<file path="src/rtl/vending_credit_fsm.sv">
// Coin-credit vending controller: collects 5/10/25 coins toward PRICE and pays change as chg5 pulses.
// Optional refund path on cancel is built when VEND_CANCEL_EN is defined.
module vending_credit_fsm #(
  parameter int PRICE = 4,
  parameter int CW    = 5
) (
  input  logic          clk,
  input  logic          reset,
  input  logic [1:0]    coin,
  input  logic          cancel,
  output logic          vend,
  output logic          chg5,
  output logic          busy,
  output logic [CW-1:0] credit
);

  typedef enum logic {COLLECT = 1'b0, CHANGE = 1'b1} state_t;

  localparam logic [CW-1:0] PRICE_C = CW'(PRICE);

  state_t        state, state_nxt;
  logic [CW-1:0] cnt, cnt_nxt;
  logic [CW-1:0] coin_val;
  logic [CW-1:0] sum;
  logic          cancel_req;

  always_comb begin
    coin_val = '0;
    case (coin)
      2'b01:   coin_val = CW'(1);
      2'b10:   coin_val = CW'(2);
      2'b11:   coin_val = CW'(5);
      default: coin_val = '0;
    endcase
  end

  // Parameter rule 2^CW > PRICE + 4 keeps this sum from wrapping.
  assign sum = cnt + coin_val;

`ifdef VEND_CANCEL_EN
  assign cancel_req = cancel;
`else
  assign cancel_req = 1'b0;
  logic unused_cancel;
  assign unused_cancel = cancel;
`endif

  always_ff @(posedge clk or negedge reset) begin
    if (!reset) begin
      state <= COLLECT;
      cnt   <= '0;
    end else begin
      state <= state_nxt;
      cnt   <= cnt_nxt;
    end
  end

  always_comb begin
    state_nxt = state;
    cnt_nxt   = cnt;
    vend      = 1'b0;
    chg5      = 1'b0;
    busy      = 1'b0;
    case (state)
      COLLECT: begin
        if (sum >= PRICE_C) begin
          // vend is Mealy; gate with reset so it stays low while reset is held.
          vend    = reset;
          cnt_nxt = sum - PRICE_C;
          if (sum != PRICE_C) state_nxt = CHANGE;
        end else if (cancel_req && (sum != '0)) begin
          cnt_nxt   = sum;
          state_nxt = CHANGE;
        end else begin
          cnt_nxt = sum;
        end
      end
      CHANGE: begin
        chg5    = 1'b1;
        busy    = 1'b1;
        cnt_nxt = cnt - CW'(1);
        if (cnt == CW'(1)) state_nxt = COLLECT;
      end
      default: begin
        state_nxt = COLLECT;
        cnt_nxt   = '0;
      end
    endcase
  end

  assign credit = cnt;

endmodule

</file>
<file path="config.mk">
export PLATFORM = ihp-sg13g2
export DESIGN_NAME = vending_credit_fsm
export DESIGN_NICKNAME = d
export VERILOG_FILES = /design/src/rtl/vending_credit_fsm.sv
export SDC_FILE = /design/constraint.sdc
export NUM_CORES = 1
export LEC_CHECK = 0
export BUFFER_PORTS_ARGS = -buffer_cell sg13g2_buf_2
export CAP_MARGIN = 20
export CELL_PAD_IN_SITES_DETAIL_PLACEMENT = 0
export CELL_PAD_IN_SITES_GLOBAL_PLACEMENT = 2
export CORE_AREA = 20 20 83 86
export DETAILED_ROUTE_END_ITERATION = 6
export DIE_AREA = 0 0 103 106
export GPL_ROUTABILITY_DRIVEN = 1
export GPL_TIMING_DRIVEN = 0
export HOLD_SLACK_MARGIN = 0.03
export PLACE_DENSITY = 0.79
export SYNTH_ARGS = -nofsm -noshare
export SYNTH_HDL_FRONTEND = slang
export SYNTH_SLANG_ARGS = --single-unit
</file>
<file path="constraint.sdc">
create_clock -name clk -period 3.5 [get_ports clk]
set_clock_uncertainty 0.1 [all_clocks]
set_input_delay 0.7 -clock clk [delete_from_list [all_inputs] [get_ports clk]]
set_output_delay 0.7 -clock clk [all_outputs]
set_load 0.005 [all_outputs]
</file>
==> Flow_metrics.wiki, run 1 <==
{| class="wikitable"
! Metric !! Value
|-
| Count of cell types in the netlist || 26
|-
| Clock latency at the later pin of the worst-skew pair || 0.14 ns
|-
| Setup slack at placement || 0.8878 ns
|-
| Number of I/O port buffers || 11
|-
| Via count of the first global-routing pass || 780
|-
| Die outline area || 10920 µm²
|-
| Number of vias per cell after detailed routing || 5.975
|-
| Tap cell count || 0
|-
| Diode count || 0
|-
| Reg2Reg Capture Point || credit[2]
|-
| Leak pwr || 149.9 nW
|-
| Worst Reg2Reg Path Length in Cells || 6
|-
| Inserted Clock Buffers || 3
|-
| First-pass GRT wire length || 4521 µm
|-
| Core footprint || 3774 µm²
|-
| Post-CTS setup buffer count || 0
|-
| Worst Path Arrival || 1.83 ns
|-
| Hold buffer count at cts || 0
|-
| Total of cells resized after clock tree synthesis || 0
|-
| Synth Warn # || 1
|-
| Primary flip-flop cell chosen by synthesis mapping || dfrbpq_1
|-
| Average wire per standard cell || 21.23 µm
|-
| Sink Count || 6
|-
| Leading cell type in the layout, fill and taps excluded || o21ai_1
|-
| Residual overflow from global routing || 0
|-
| Final routed DRC violation total || 0
|-
| Mapped cell area || 1270 µm²
|-
| CTS tree || done
|-
| FF-to-FF setup slack || 2.11 ns
|-
| Gate Count Post-Synth || 99
|-
| Final Net Count || 129
|-
| I/O pin count || 13
|-
| Global-route total usage across every layer || 3.689%
|-
| Drt initial violations || 31
|-
| CTS root buf || buf_2
|-
| Maximum fanout along the worst path || 8
|-
| CP Class || primary input to primary output
|-
| Effective utilization at floorplan || 33.65%
|-
| Routed wire length || 2590 µm
|-
| Hold/Removal Path Class || register to register
|-
| Aggregate negative setup slack || 0 ns
|-
| Final HPWL from detailed placement || 2139 µm
|-
| Number of cells on the worst hold path || 2
|-
| Final Max Tran Viols || 0
|-
| Vias after detailed routing || 729
|-
| Final Wtd Congestion || 0.4765
|-
| Kind of end point of the critical path || primary output
|-
| Number of antenna violations at the first check in global routing || 0
|-
| Number of max-fanout violations in the final report || 0
|-
| H-tree levels || 1
|-
| Post-Syn Nets || 104
|-
| Highest-count cells in the layout ignoring fill and taps || o21ai_1, buf_2, buf_1
|-
| Share of post-route cells with drive strength above 1 || 18.85%
|-
| Number of placement rows || 16
|-
| Time the final worst path needs with I/O delays and setup || 2.628 ns
|-
| Largest net degree at the start of global routing || 9
|-
| Post-DRT Antenna Nets || 0
|-
| RSZ-0062 raised after global routing || false
|-
| Buffers from clock root to sink, at most || 2
|-
| Final Hold Vio Count || 0
|-
| Worst setup SP type || primary input
|-
| Total iterations of the first detailed-routing run || 2
|-
| Max Cap Violations || 0
|-
| WP data required || 2.70 ns
|-
| Post-synthesis area per instance || 12.83 µm²
|-
| Worst Min Path Start || credit[0]
|-
| Worst Hold End || credit[0]
|-
| Signed area change from the synthesized netlist to the final layout || 15.14%
|-
| Power density over the cells || 363.0 nW/µm²
|-
| Relative slew slack || 91.52%
|-
| Final Cycle Share || 75.09%
|-
| Seq/Total Area, Yosys || 23.14%
|-
| Hold slack final || 0.3036 ns
|-
| Final Worst Setup Slack || 0.8718 ns
|-
| Fmax || 380.5 MHz
|-
| Finish-stage setup viols || 0
|-
| Die X || 103 µm
|-
| Clock-pin slew on the worst setup and hold paths || 0.04 ns
|-
| Post-synthesis sequential element count || 6
|-
| Transition time at the pin with the least slew margin || 0.2126 ns
|-
| Startpoint of the most critical register-to-register path || credit[1]
|-
| Run status || completed
|-
| Die Y || 106 µm
|-
| Max IR drop VDD || 1.399 mV
|-
| Layout Utilization || 38.75%
|-
| Fill cell total of the finished layout || 261
|}
critical path, stage by stage:
cell and delay, ns:
buf_2 0.08, buf_16 0.08, buf_1 0.13, a21o_1 0.14
a221oi_1 0.21, buf_4 0.18, o21ai_1 0.07, o21ai_1 0.06
a21oi_1 0.09, buf_2 0.09
registers in the layout, summed over array words and instances (netlist names):
name and cells:
credit 5, state 1
logic make-up after synthesis:
kind of cell    Yosys count  share of synthesized area [%]
buf+inv                  16                          16.14
xor+xnor                  3                          3.429
compound gates           31                          24.00
simple gates             39                          27.43
flops                     6                          23.14
mux                       4                          5.857
power by group:
part	internal (mW)	switching, mW
clock	0.0168	0.0143
sequential	0.141	0.0219
combinational	0.160	0.176
total	0.318	0.212
area by class of cell:
type	count	area (µm²)	share of cell area (%)
repair buffers	20	165.1	11.29
plain buffers	11	177.8	12.16
multi-input cells	77	771.1	52.73
clock buffers	3	27.22	1.861
inverters	5	27.22	1.861
flip-flops and latches	6	293.9	20.10
cell usage after synthesis, drive strengths merged (2+ instances only):
cell type  count  share of area (%)
nand3b         3                3.0
nand3          5                3.6
nor2           7                4.0
xnor2          2                2.3
inv            5                2.1
nor3           4                2.9
nor2b          3                2.1
buf           11                 14
dfrbpq         6                 23
a21o           4                4.0
a22oi          2                1.7
mux2           4                5.9
o21ai         17                 12
nand2          7                4.0
a21oi          7                5.0
and2           6                4.3
metal layers:
metal | up-vias | wire, µm | global-route usage (%)
Metal1 | 390 | - | -
Metal2 | 337 | 1458 | 10.02
Metal3 | 2 | 1128 | 5.431
Metal4 | 0 | 3 | 0
Metal5 | - | 0 | 0
per-stage QoR:
stage	std cells	cell area (µm²)	power (mW)
2_1_floorplan	99	1270	0.3956
3_3_place_gp	110	1370	0.4869
3_5_place_dp	119	1435	0.5016
4_1_cts	122	1462	0.5341
5_1_grt	122	1462	0.5793
6_report	122	1462	0.5308
worst max-delay path by stage:
stage                     startpoint  endpoint  cells after the start
after floorplan              coin[0]      vend                      7
after global placement       coin[0]      vend                      9
after detailed placement     coin[0]      vend                     10
after CTS                    coin[0]      vend                     10
after global routing         coin[0]      vend                     10
final                        coin[0]      vend                     10
(Power assumes the default switching activity.)
==> run 2, diff against run 1 <==
--- a/config.mk
+++ b/config.mk
@@ -9,9 +9,9 @@
 export CAP_MARGIN = 20
 export CELL_PAD_IN_SITES_DETAIL_PLACEMENT = 0
 export CELL_PAD_IN_SITES_GLOBAL_PLACEMENT = 2
-export CORE_AREA = 20 20 83 86
+export CORE_MARGIN = 20
+export CORE_UTILIZATION = 31
 export DETAILED_ROUTE_END_ITERATION = 6
-export DIE_AREA = 0 0 103 106
 export GPL_ROUTABILITY_DRIVEN = 1
 export GPL_TIMING_DRIVEN = 0
 export HOLD_SLACK_MARGIN = 0.03
==> constraint.sdc (replaced) <==
create_clock -name clk -period 2.3 [get_ports clk]
set_clock_uncertainty 0.1 [all_clocks]
set_input_delay 0.46 -clock clk [delete_from_list [all_inputs] [get_ports clk]]
set_output_delay 0.46 -clock clk [all_outputs]
set_load 0.005 [all_outputs]
==> Flow_metrics.wiki, run 2 (same netlist as run 1, synthesis figures left out) <==
{| class="wikitable"
! Metric !! Value
|-
| Final Net Count || 129 (unchanged)
|-
| Signed area change from the synthesized netlist to the final layout || 15.14% (unchanged)
|-
| Die X || 104.0 µm (was 103 µm)
|-
| Non-Filler Cell Area, Final || 1462 µm² (unchanged)
|-
| Core footprint || 3861 µm² (was 3774 µm²)
|-
| Maximum fanout along the worst path || 8 (unchanged)
|-
| Hold slack final || 0.4169 ns (was 0.3036 ns)
|-
| Final Hold Vio Count || 0 (unchanged)
|-
| Top Layer Used || Metal4 (unchanged)
|-
| WL Metal4 || 18 µm (was 3 µm)
|-
| Relative slew slack || 91.76% (was 91.52%)
|-
| Tap cell count || 0 (unchanged)
|-
| First-pass GRT wire length || 4536 µm (was 4521 µm)
|-
| Transition time at the pin with the least slew margin || 0.2067 ns (was 0.2126 ns)
|-
| Run status || completed (unchanged)
|-
| CTS tree || done (unchanged)
|-
| Largest net degree at the start of global routing || 9 (unchanged)
|-
| Sink Count || 6 (unchanged)
|-
| H-tree levels || 1 (unchanged)
|-
| Final Cycle Share || 91.53%
|-
| Final HPWL from detailed placement || 2273 µm (was 2139 µm)
|-
| Average wire per standard cell || 22.16 µm (was 21.23 µm)
|-
| Kind of end point of the critical path || primary output (unchanged)
|-
| Effective utilization at floorplan || 32.89% (was 33.65%)
|-
| Placed Instances || 119 (unchanged)
|-
| CP Class || primary input to primary output (unchanged)
|-
| Routed wire length || 2703 µm (was 2590 µm)
|-
| Hold buffer count at cts || 0 (unchanged)
|-
| Power density over the cells || 554.4 nW/µm² (was 363.0 nW/µm²)
|-
| Die outline area || 10820 µm² (was 10920 µm²)
|-
| Total iterations of the first detailed-routing run || 4 (was 2)
|-
| RSZ-0062 raised after global routing || false (unchanged)
|-
| Worst Path Arrival || 1.55 ns (was 1.83 ns)
|-
| I/O pin count || 13 (unchanged)
|-
| Vias after detailed routing || 720 (was 729)
|-
| Number of I/O port buffers || 11 (unchanged)
|-
| Finish-stage setup viols || 0 (unchanged)
|-
| Post-CTS setup buffer count || 0 (unchanged)
|-
| Clock latency at the later pin of the worst-skew pair || 0.14 ns (about the same)
|-
| Number of placement rows || 16 (unchanged)
|-
| Flip-flop count of the largest register, all copies and words added || 5 (unchanged)
|-
| Inserted Clock Buffers || 3 (unchanged)
|-
| Clock-pin slew on the worst setup and hold paths || 0.04 ns (about the same)
|-
| Total of cells resized after clock tree synthesis || 0 (unchanged)
|-
| Max IR drop VDD || 2.866 mV (was 1.399 mV)
|-
| CTS root buf || buf_2 (unchanged)
|-
| Final Max Tran Viols || 0 (unchanged)
|-
| Share of post-route cells with drive strength above 1 || 18.85% (unchanged)
|-
| Worst setup SP type || primary input (unchanged)
|-
| Max Cap Violations || 0 (unchanged)
|-
| Placed inst area || 1435 µm² (unchanged)
|-
| Number of vias per cell after detailed routing || 5.902 (was 5.975)
|-
| Number of max-fanout violations in the final report || 0 (unchanged)
|-
| WP data required || 1.74 ns (was 2.70 ns)
|-
| Hold/Removal Path Class || register to register (unchanged)
|-
| Wl on Metal2 || 1523 µm (was 1458 µm)
|-
| Buffers from clock root to sink, at most || 2 (unchanged)
|-
| Final Instance Count excl. Fillers || 122 (unchanged)
|-
| Residual overflow from global routing || 0 (unchanged)
|-
| Die Y || 104.0 µm (was 106 µm)
|-
| Drt initial violations || 54 (was 31)
|-
| Via count of the first global-routing pass || 766 (was 780)
|-
| Leak pwr || 153.1 nW (was 149.9 nW)
|-
| Time the final worst path needs with I/O delays and setup || 2.105 ns
|-
| Global-route total usage across every layer || 3.653% (was 3.689%)
|-
| Fill cell total of the finished layout || 280 (was 261)
|-
| Aggregate negative setup slack || 0 ns (unchanged)
|-
| Fmax || 475.0 MHz
|-
| Highest-count cells in the layout ignoring fill and taps || o21ai_1, buf_2, buf_1 (unchanged)
|-
| Diode count || 0 (unchanged)
|-
| Final Wtd Congestion || 0.4834 (was 0.4765)
|-
| Final routed DRC violation total || 0 (unchanged)
|-
| Number of antenna violations at the first check in global routing || 0 (unchanged)
|-
| Routed length on Metal3 || 1161 µm (was 1128 µm)
|-
| Leading cell type in the layout, fill and taps excluded || o21ai_1 (unchanged)
|-
| Post-DRT Antenna Nets || 0 (unchanged)
|}
## run 2: cell counts in the layout (fill, tap and decap cells not counted)
No cell type changed its count.
## run 2: per-stage QoR
step,util (%),setup WS [ns],power (mW)
3_5_place_dp,37.17,0.1959,0.7669
6_report,37.88,0.1948,0.8107
2_1_floorplan,-,0.6588,0.6019
3_3_place_gp,35.48,0.3393,0.7387
4_1_cts,37.88,0.1895,0.8152
5_1_grt,37.88,0.09135,0.8775
## run 2: worst max-delay path: stages
cell	delay, ns
buf_2	0.08
buf_16	0.08
buf_1	0.13
a21o_1	0.15
a221oi_1	0.19
buf_4	0.17
o21ai_1	0.06
o21ai_1	0.06
a21oi_1	0.08
buf_2	0.09
## run 2: cell type report
class	count	area, µm²	area share, %
Clock buffer	3	27.22	1.861
Inverter	5	27.22	1.861
Sequential cell	6	293.9	20.10
Timing Repair Buffer	20	165.1	11.29
Buffer	11	177.8	12.16
Multi-Input combinational cell	77	771.1	52.73
## run 2: worst paths after layout
path	start	end	slack, ns	cells after the start
worst max-delay path	coin[0]	vend	0.19	10
worst min-delay path	credit[0]	state	0.42	4
worst max register to register	credit[1]	credit[2]	0.92	6
worst min register to register	credit[0]	state	0.42	4
max in group asynchronous	reset	credit[2]	1.62	1
min in group asynchronous	reset	state	0.46	1
## run 2: per-layer routing
layer	vias up	track usage (%)
Metal1	392	-
Metal2	321	10.47
Metal3	7	4.911
Metal4	0	0
Metal5	-	0
## run 2: report_power, final
part | switching, mW | internal (mW) | total [mW]
Sequential | 0.0331 | 0.215 | 0.248
Combinational | 0.272 | 0.244 | 0.516
Clock | 0.0209 | 0.0255 | 0.0466
Total | 0.326 | 0.484 | 0.811
==> run 3, diff against run 2 <==
--- a/config.mk
+++ b/config.mk
@@ -5,17 +5,18 @@
 export SDC_FILE = /design/constraint.sdc
 export NUM_CORES = 1
 export LEC_CHECK = 0
+export ABC_AREA = 1
 export BUFFER_PORTS_ARGS = -buffer_cell sg13g2_buf_2
 export CAP_MARGIN = 20
 export CELL_PAD_IN_SITES_DETAIL_PLACEMENT = 0
 export CELL_PAD_IN_SITES_GLOBAL_PLACEMENT = 2
-export CORE_MARGIN = 20
-export CORE_UTILIZATION = 31
+export CORE_AREA = 20 20 83 86
 export DETAILED_ROUTE_END_ITERATION = 6
+export DIE_AREA = 0 0 103 106
 export GPL_ROUTABILITY_DRIVEN = 1
 export GPL_TIMING_DRIVEN = 0
 export HOLD_SLACK_MARGIN = 0.03
-export PLACE_DENSITY = 0.79
+export PLACE_DENSITY = 0.64
 export SYNTH_ARGS = -nofsm -noshare
 export SYNTH_HDL_FRONTEND = slang
 export SYNTH_SLANG_ARGS = --single-unit
==> Flow_metrics.wiki, run 3 <==
{| class="wikitable"
! Metric !! Value
|-
| Number of antenna violations at the first check in global routing || 0 (unchanged)
|-
| Post-CTS setup buffer count || 0 (unchanged)
|-
| I/O pin count || 13 (unchanged)
|-
| Area taken by flip-flops and latches || 293.9 µm² (unchanged)
|-
| Global-route total usage across every layer || 2.216% (was 3.653%)
|-
| Maximum fanout along the worst path || 5 (was 8)
|-
| Final Max Tran Viols || 0 (unchanged)
|-
| Compound-cell area share of the yosys netlist || 11.83% (was 24.00%)
|-
| Gate Count Post-Synth || 70 (was 99)
|-
| Aggregate negative setup slack || 0 ns (unchanged)
|-
| Inserted Clock Buffers || 3 (unchanged)
|-
| Effective utilization at floorplan || 22.36% (was 32.89%)
|-
| Final Wtd Congestion || 0.4677 (was 0.4834)
|-
| Power density over the cells || 596.6 nW/µm² (was 554.4 nW/µm²)
|-
| Leading cell type in the layout, fill and taps excluded || buf_2 (was o21ai_1)
|-
| Finish-stage setup viols || 0 (unchanged)
|-
| Seq/Total Area, Yosys || 34.84% (was 23.14%)
|-
| Run status || completed (unchanged)
|-
| Count of cell types in the netlist || 14 (was 26)
|-
| Switch share || 37.89% (was 40.24%)
|-
| Synth Warn # || 1 (unchanged)
|-
| Hold buffer count at cts || 0 (unchanged)
|-
| Drt initial violations || 34 (was 54)
|-
| Total iterations of the first detailed-routing run || 4 (unchanged)
|-
| Power consumption || 579.2 µW (was 810.7 µW)
|-
| Max Cap Violations || 0 (unchanged)
|-
| Final Hold Vio Count || 0 (unchanged)
|-
| H-tree levels || 1 (unchanged)
|-
| Dominant cells by area after synthesis || dfrbpq_1, nand2_1, nor2_1 (was dfrbpq_1, o21ai_1, buf_4)
|-
| Share of Yosys cell area claimed by the top area cell type || 34.84% (was 23.14%)
|-
| Final HPWL from detailed placement || 1350 µm (was 2273 µm)
|-
| Relative slew slack || 93.99% (was 91.76%)
|-
| Final Net Count || 91 (was 129)
|-
| Primary flip-flop cell chosen by synthesis mapping || dfrbpq_1 (unchanged)
|-
| Final routed DRC violation total || 0 (unchanged)
|-
| Post-Syn Nets || 75 (was 104)
|-
| Time the final worst path needs with I/O delays and setup || 1.833 ns (was 2.105 ns)
|-
| Vias after detailed routing || 435 (was 720)
|-
| Residual overflow from global routing || 0 (unchanged)
|-
| Sw power || 219.5 µW (was 326.2 µW)
|-
| Die Y || 106 µm (was 104.0 µm)
|-
| Proportion of power drawn by combinational gates || 47.8% (was 63.6%)
|-
| Share of the synthesized netlist area taken by xor and xnor gates || 6.882% (was 3.429%)
|-
| Flip-flop count of the largest register, all copies and words added || 5 (unchanged)
|-
| Worst Path Arrival || 1.27 ns (was 1.55 ns)
|-
| Mapped cell area || 843.7 µm² (was 1270 µm²)
|-
| Sink Count || 6 (unchanged)
|-
| Fmax || 545.7 MHz (was 475.0 MHz)
|-
| Kind of end point of the critical path || primary output (unchanged)
|-
| CTS root buf || buf_2 (unchanged)
|-
| Routed wire length || 1596 µm (was 2703 µm)
|-
| Area of combinational cells with multiple inputs || 499.0 µm² (was 771.1 µm²)
|-
| Max IR drop VDD || 4.147 mV (was 2.866 mV)
|-
| Diode count || 0 (unchanged)
|-
| Via count of the first global-routing pass || 485 (was 766)
|-
| Highest-count cells in the layout ignoring fill and taps || buf_2, nor2_1, nand2_1 (was o21ai_1, buf_2, buf_1)
|-
| Final Cycle Share || 79.68% (was 91.53%)
|-
| Post-synthesis sequential element count || 6 (unchanged)
|-
| Fill cell total of the finished layout || 282 (was 280)
|-
| Most area-hungry cell type in the Yosys netlist || dfrbpq_1 (unchanged)
|-
| CP Class || primary input to primary output (unchanged)
|-
| RSZ-0062 raised after global routing || false (unchanged)
|-
| Post-synthesis simple-gate area fraction || 40.43% (was 27.43%)
|-
| Share of post-route cells with drive strength above 1 || 23.81% (was 18.85%)
|-
| Average wire per standard cell || 19.00 µm (was 22.16 µm)
|-
| Die X || 103 µm (was 104.0 µm)
|-
| Number of vias per cell after detailed routing || 5.179 (was 5.902)
|-
| Core footprint || 3774 µm² (was 3861 µm²)
|-
| Hold/Removal Path Class || register to register (unchanged)
|-
| Mux contribution to synthesized area || 0% (was 5.857%)
|-
| WP data required || 1.74 ns (about the same)
|-
| Total of cells resized after clock tree synthesis || 0 (unchanged)
|-
| Post-synthesis area per instance || 12.05 µm² (was 12.83 µm²)
|-
| Clock Power Share || 8.1% (was 5.7%)
|-
| First-pass GRT wire length || 2685 µm (was 4536 µm)
|-
| Clock latency at the later pin of the worst-skew pair || 0.14 ns (about the same)
|-
| Number of max-fanout violations in the final report || 0 (unchanged)
|-
| Internal power consumption || 359.5 µW (was 484.4 µW)
|-
| Layout Utilization || 25.72% (was 37.88%)
|-
| Leak pwr || 174.4 nW (was 153.1 nW)
|-
| Number of I/O port buffers || 11 (unchanged)
|-
| Combinational family with the most area after synthesis || simple AND/OR/NAND/NOR gates (unchanged)
|-
| Die outline area || 10920 µm² (was 10820 µm²)
|-
| Number of placement rows || 16 (unchanged)
|-
| CTS tree || done (unchanged)
|-
| Most used standard cells in the synthesized netlist || nand2_1, nor2_1, inv_1 (was o21ai_1, a21oi_1, nand2_1, nor2_1)
|-
| Post-DRT Antenna Nets || 0 (unchanged)
|-
| Largest net degree at the start of global routing || 9 (unchanged)
|-
| Clock-pin slew on the worst setup and hold paths || 0.04 ns (about the same)
|-
| Signed area change from the synthesized netlist to the final layout || 15.05% (was 15.14%)
|-
| Power share of the sequential group || 44.2% (was 30.6%)
|-
| Tap cell count || 0 (unchanged)
|-
| Buffers from clock root to sink, at most || 2 (unchanged)
|-
| Transition time at the pin with the least slew margin || 0.1507 ns (was 0.2067 ns)
|-
| Worst setup SP type || primary input (unchanged)
|}
[run 3: per-stage QoR]
| step | setup slack (ns) | cell area, µm² | hold WS [ns] | cells |
|---|---|---|---|---|
| after CTS | 0.4513 | 970.7 | 0.2939 | 84 |
| final | 0.4674 | 970.7 | 0.2864 | 84 |
| after global routing | 0.3421 | 970.7 | 0.3276 | 84 |
| after global placement | 0.4606 | 943.5 | 0.2829 | 81 |
| after detailed placement | 0.4562 | 943.5 | 0.2653 | 81 |
| after floorplan | 0.7180 | 843.7 | 0.2391 | 70 |
[run 3: cell families (layout without fill, tap and decap cells)]
family                    count (synthesis)  count (layout)
AOI/OAI and AO/OA                        11              11
xor gates and xnor gates                  4               4
buffers and inverters                     9              23
DFF                                       6               6
and+or+nand+nor                          40              40
[run 3: area by class of cell]
type	count	share of cell area, %
sequential	6	30.28
multi-input combinational	55	51.40
timing repair buffer	11	10.28
buffer	1	0.7477
inverter	8	4.486
clock buffer	3	2.804
[run 3: final timing paths]
check | from | end | slack, ns | cells past startpoint
max in group asynchronous | reset | credit[2] | 1.62 | 1
worst max-delay path | coin[0] | vend | 0.47 | 11
worst min register to register | state | credit[0] | 0.29 | 1
worst min-delay path | state | credit[0] | 0.29 | 1
worst max register to register | credit[1] | credit[3] | 1.09 | 10
min in group asynchronous | reset | credit[4] | 0.45 | 1
[run 3: metal layers]
layer   GRT usage (%)  wire, µm
Metal4              0         2
Metal3          2.995       617
Metal5              0         0
Metal2          6.391       976
[run 3: power by group through the flow]
stage	Clock (mW)	Combinational [mW]	Sequential [mW]
after global placement	0	0.283	0.259
after detailed placement	0	0.282	0.259
after global routing	0.0522	0.324	0.264
after floorplan	0	0.198	0.249
after CTS	0.0478	0.286	0.257
final	0.0466	0.277	0.256
[run 3: worst max-delay path: stages]
cell	delay, ns
buf_2	0.08
inv_1	0.03
nor2_1	0.04
nor3_2	0.14
nand2_2	0.10
nand2_2	0.06
nand2_2	0.08
nand2_2	0.04
nand2_2	0.07
a21oi_1	0.08
buf_2	0.08
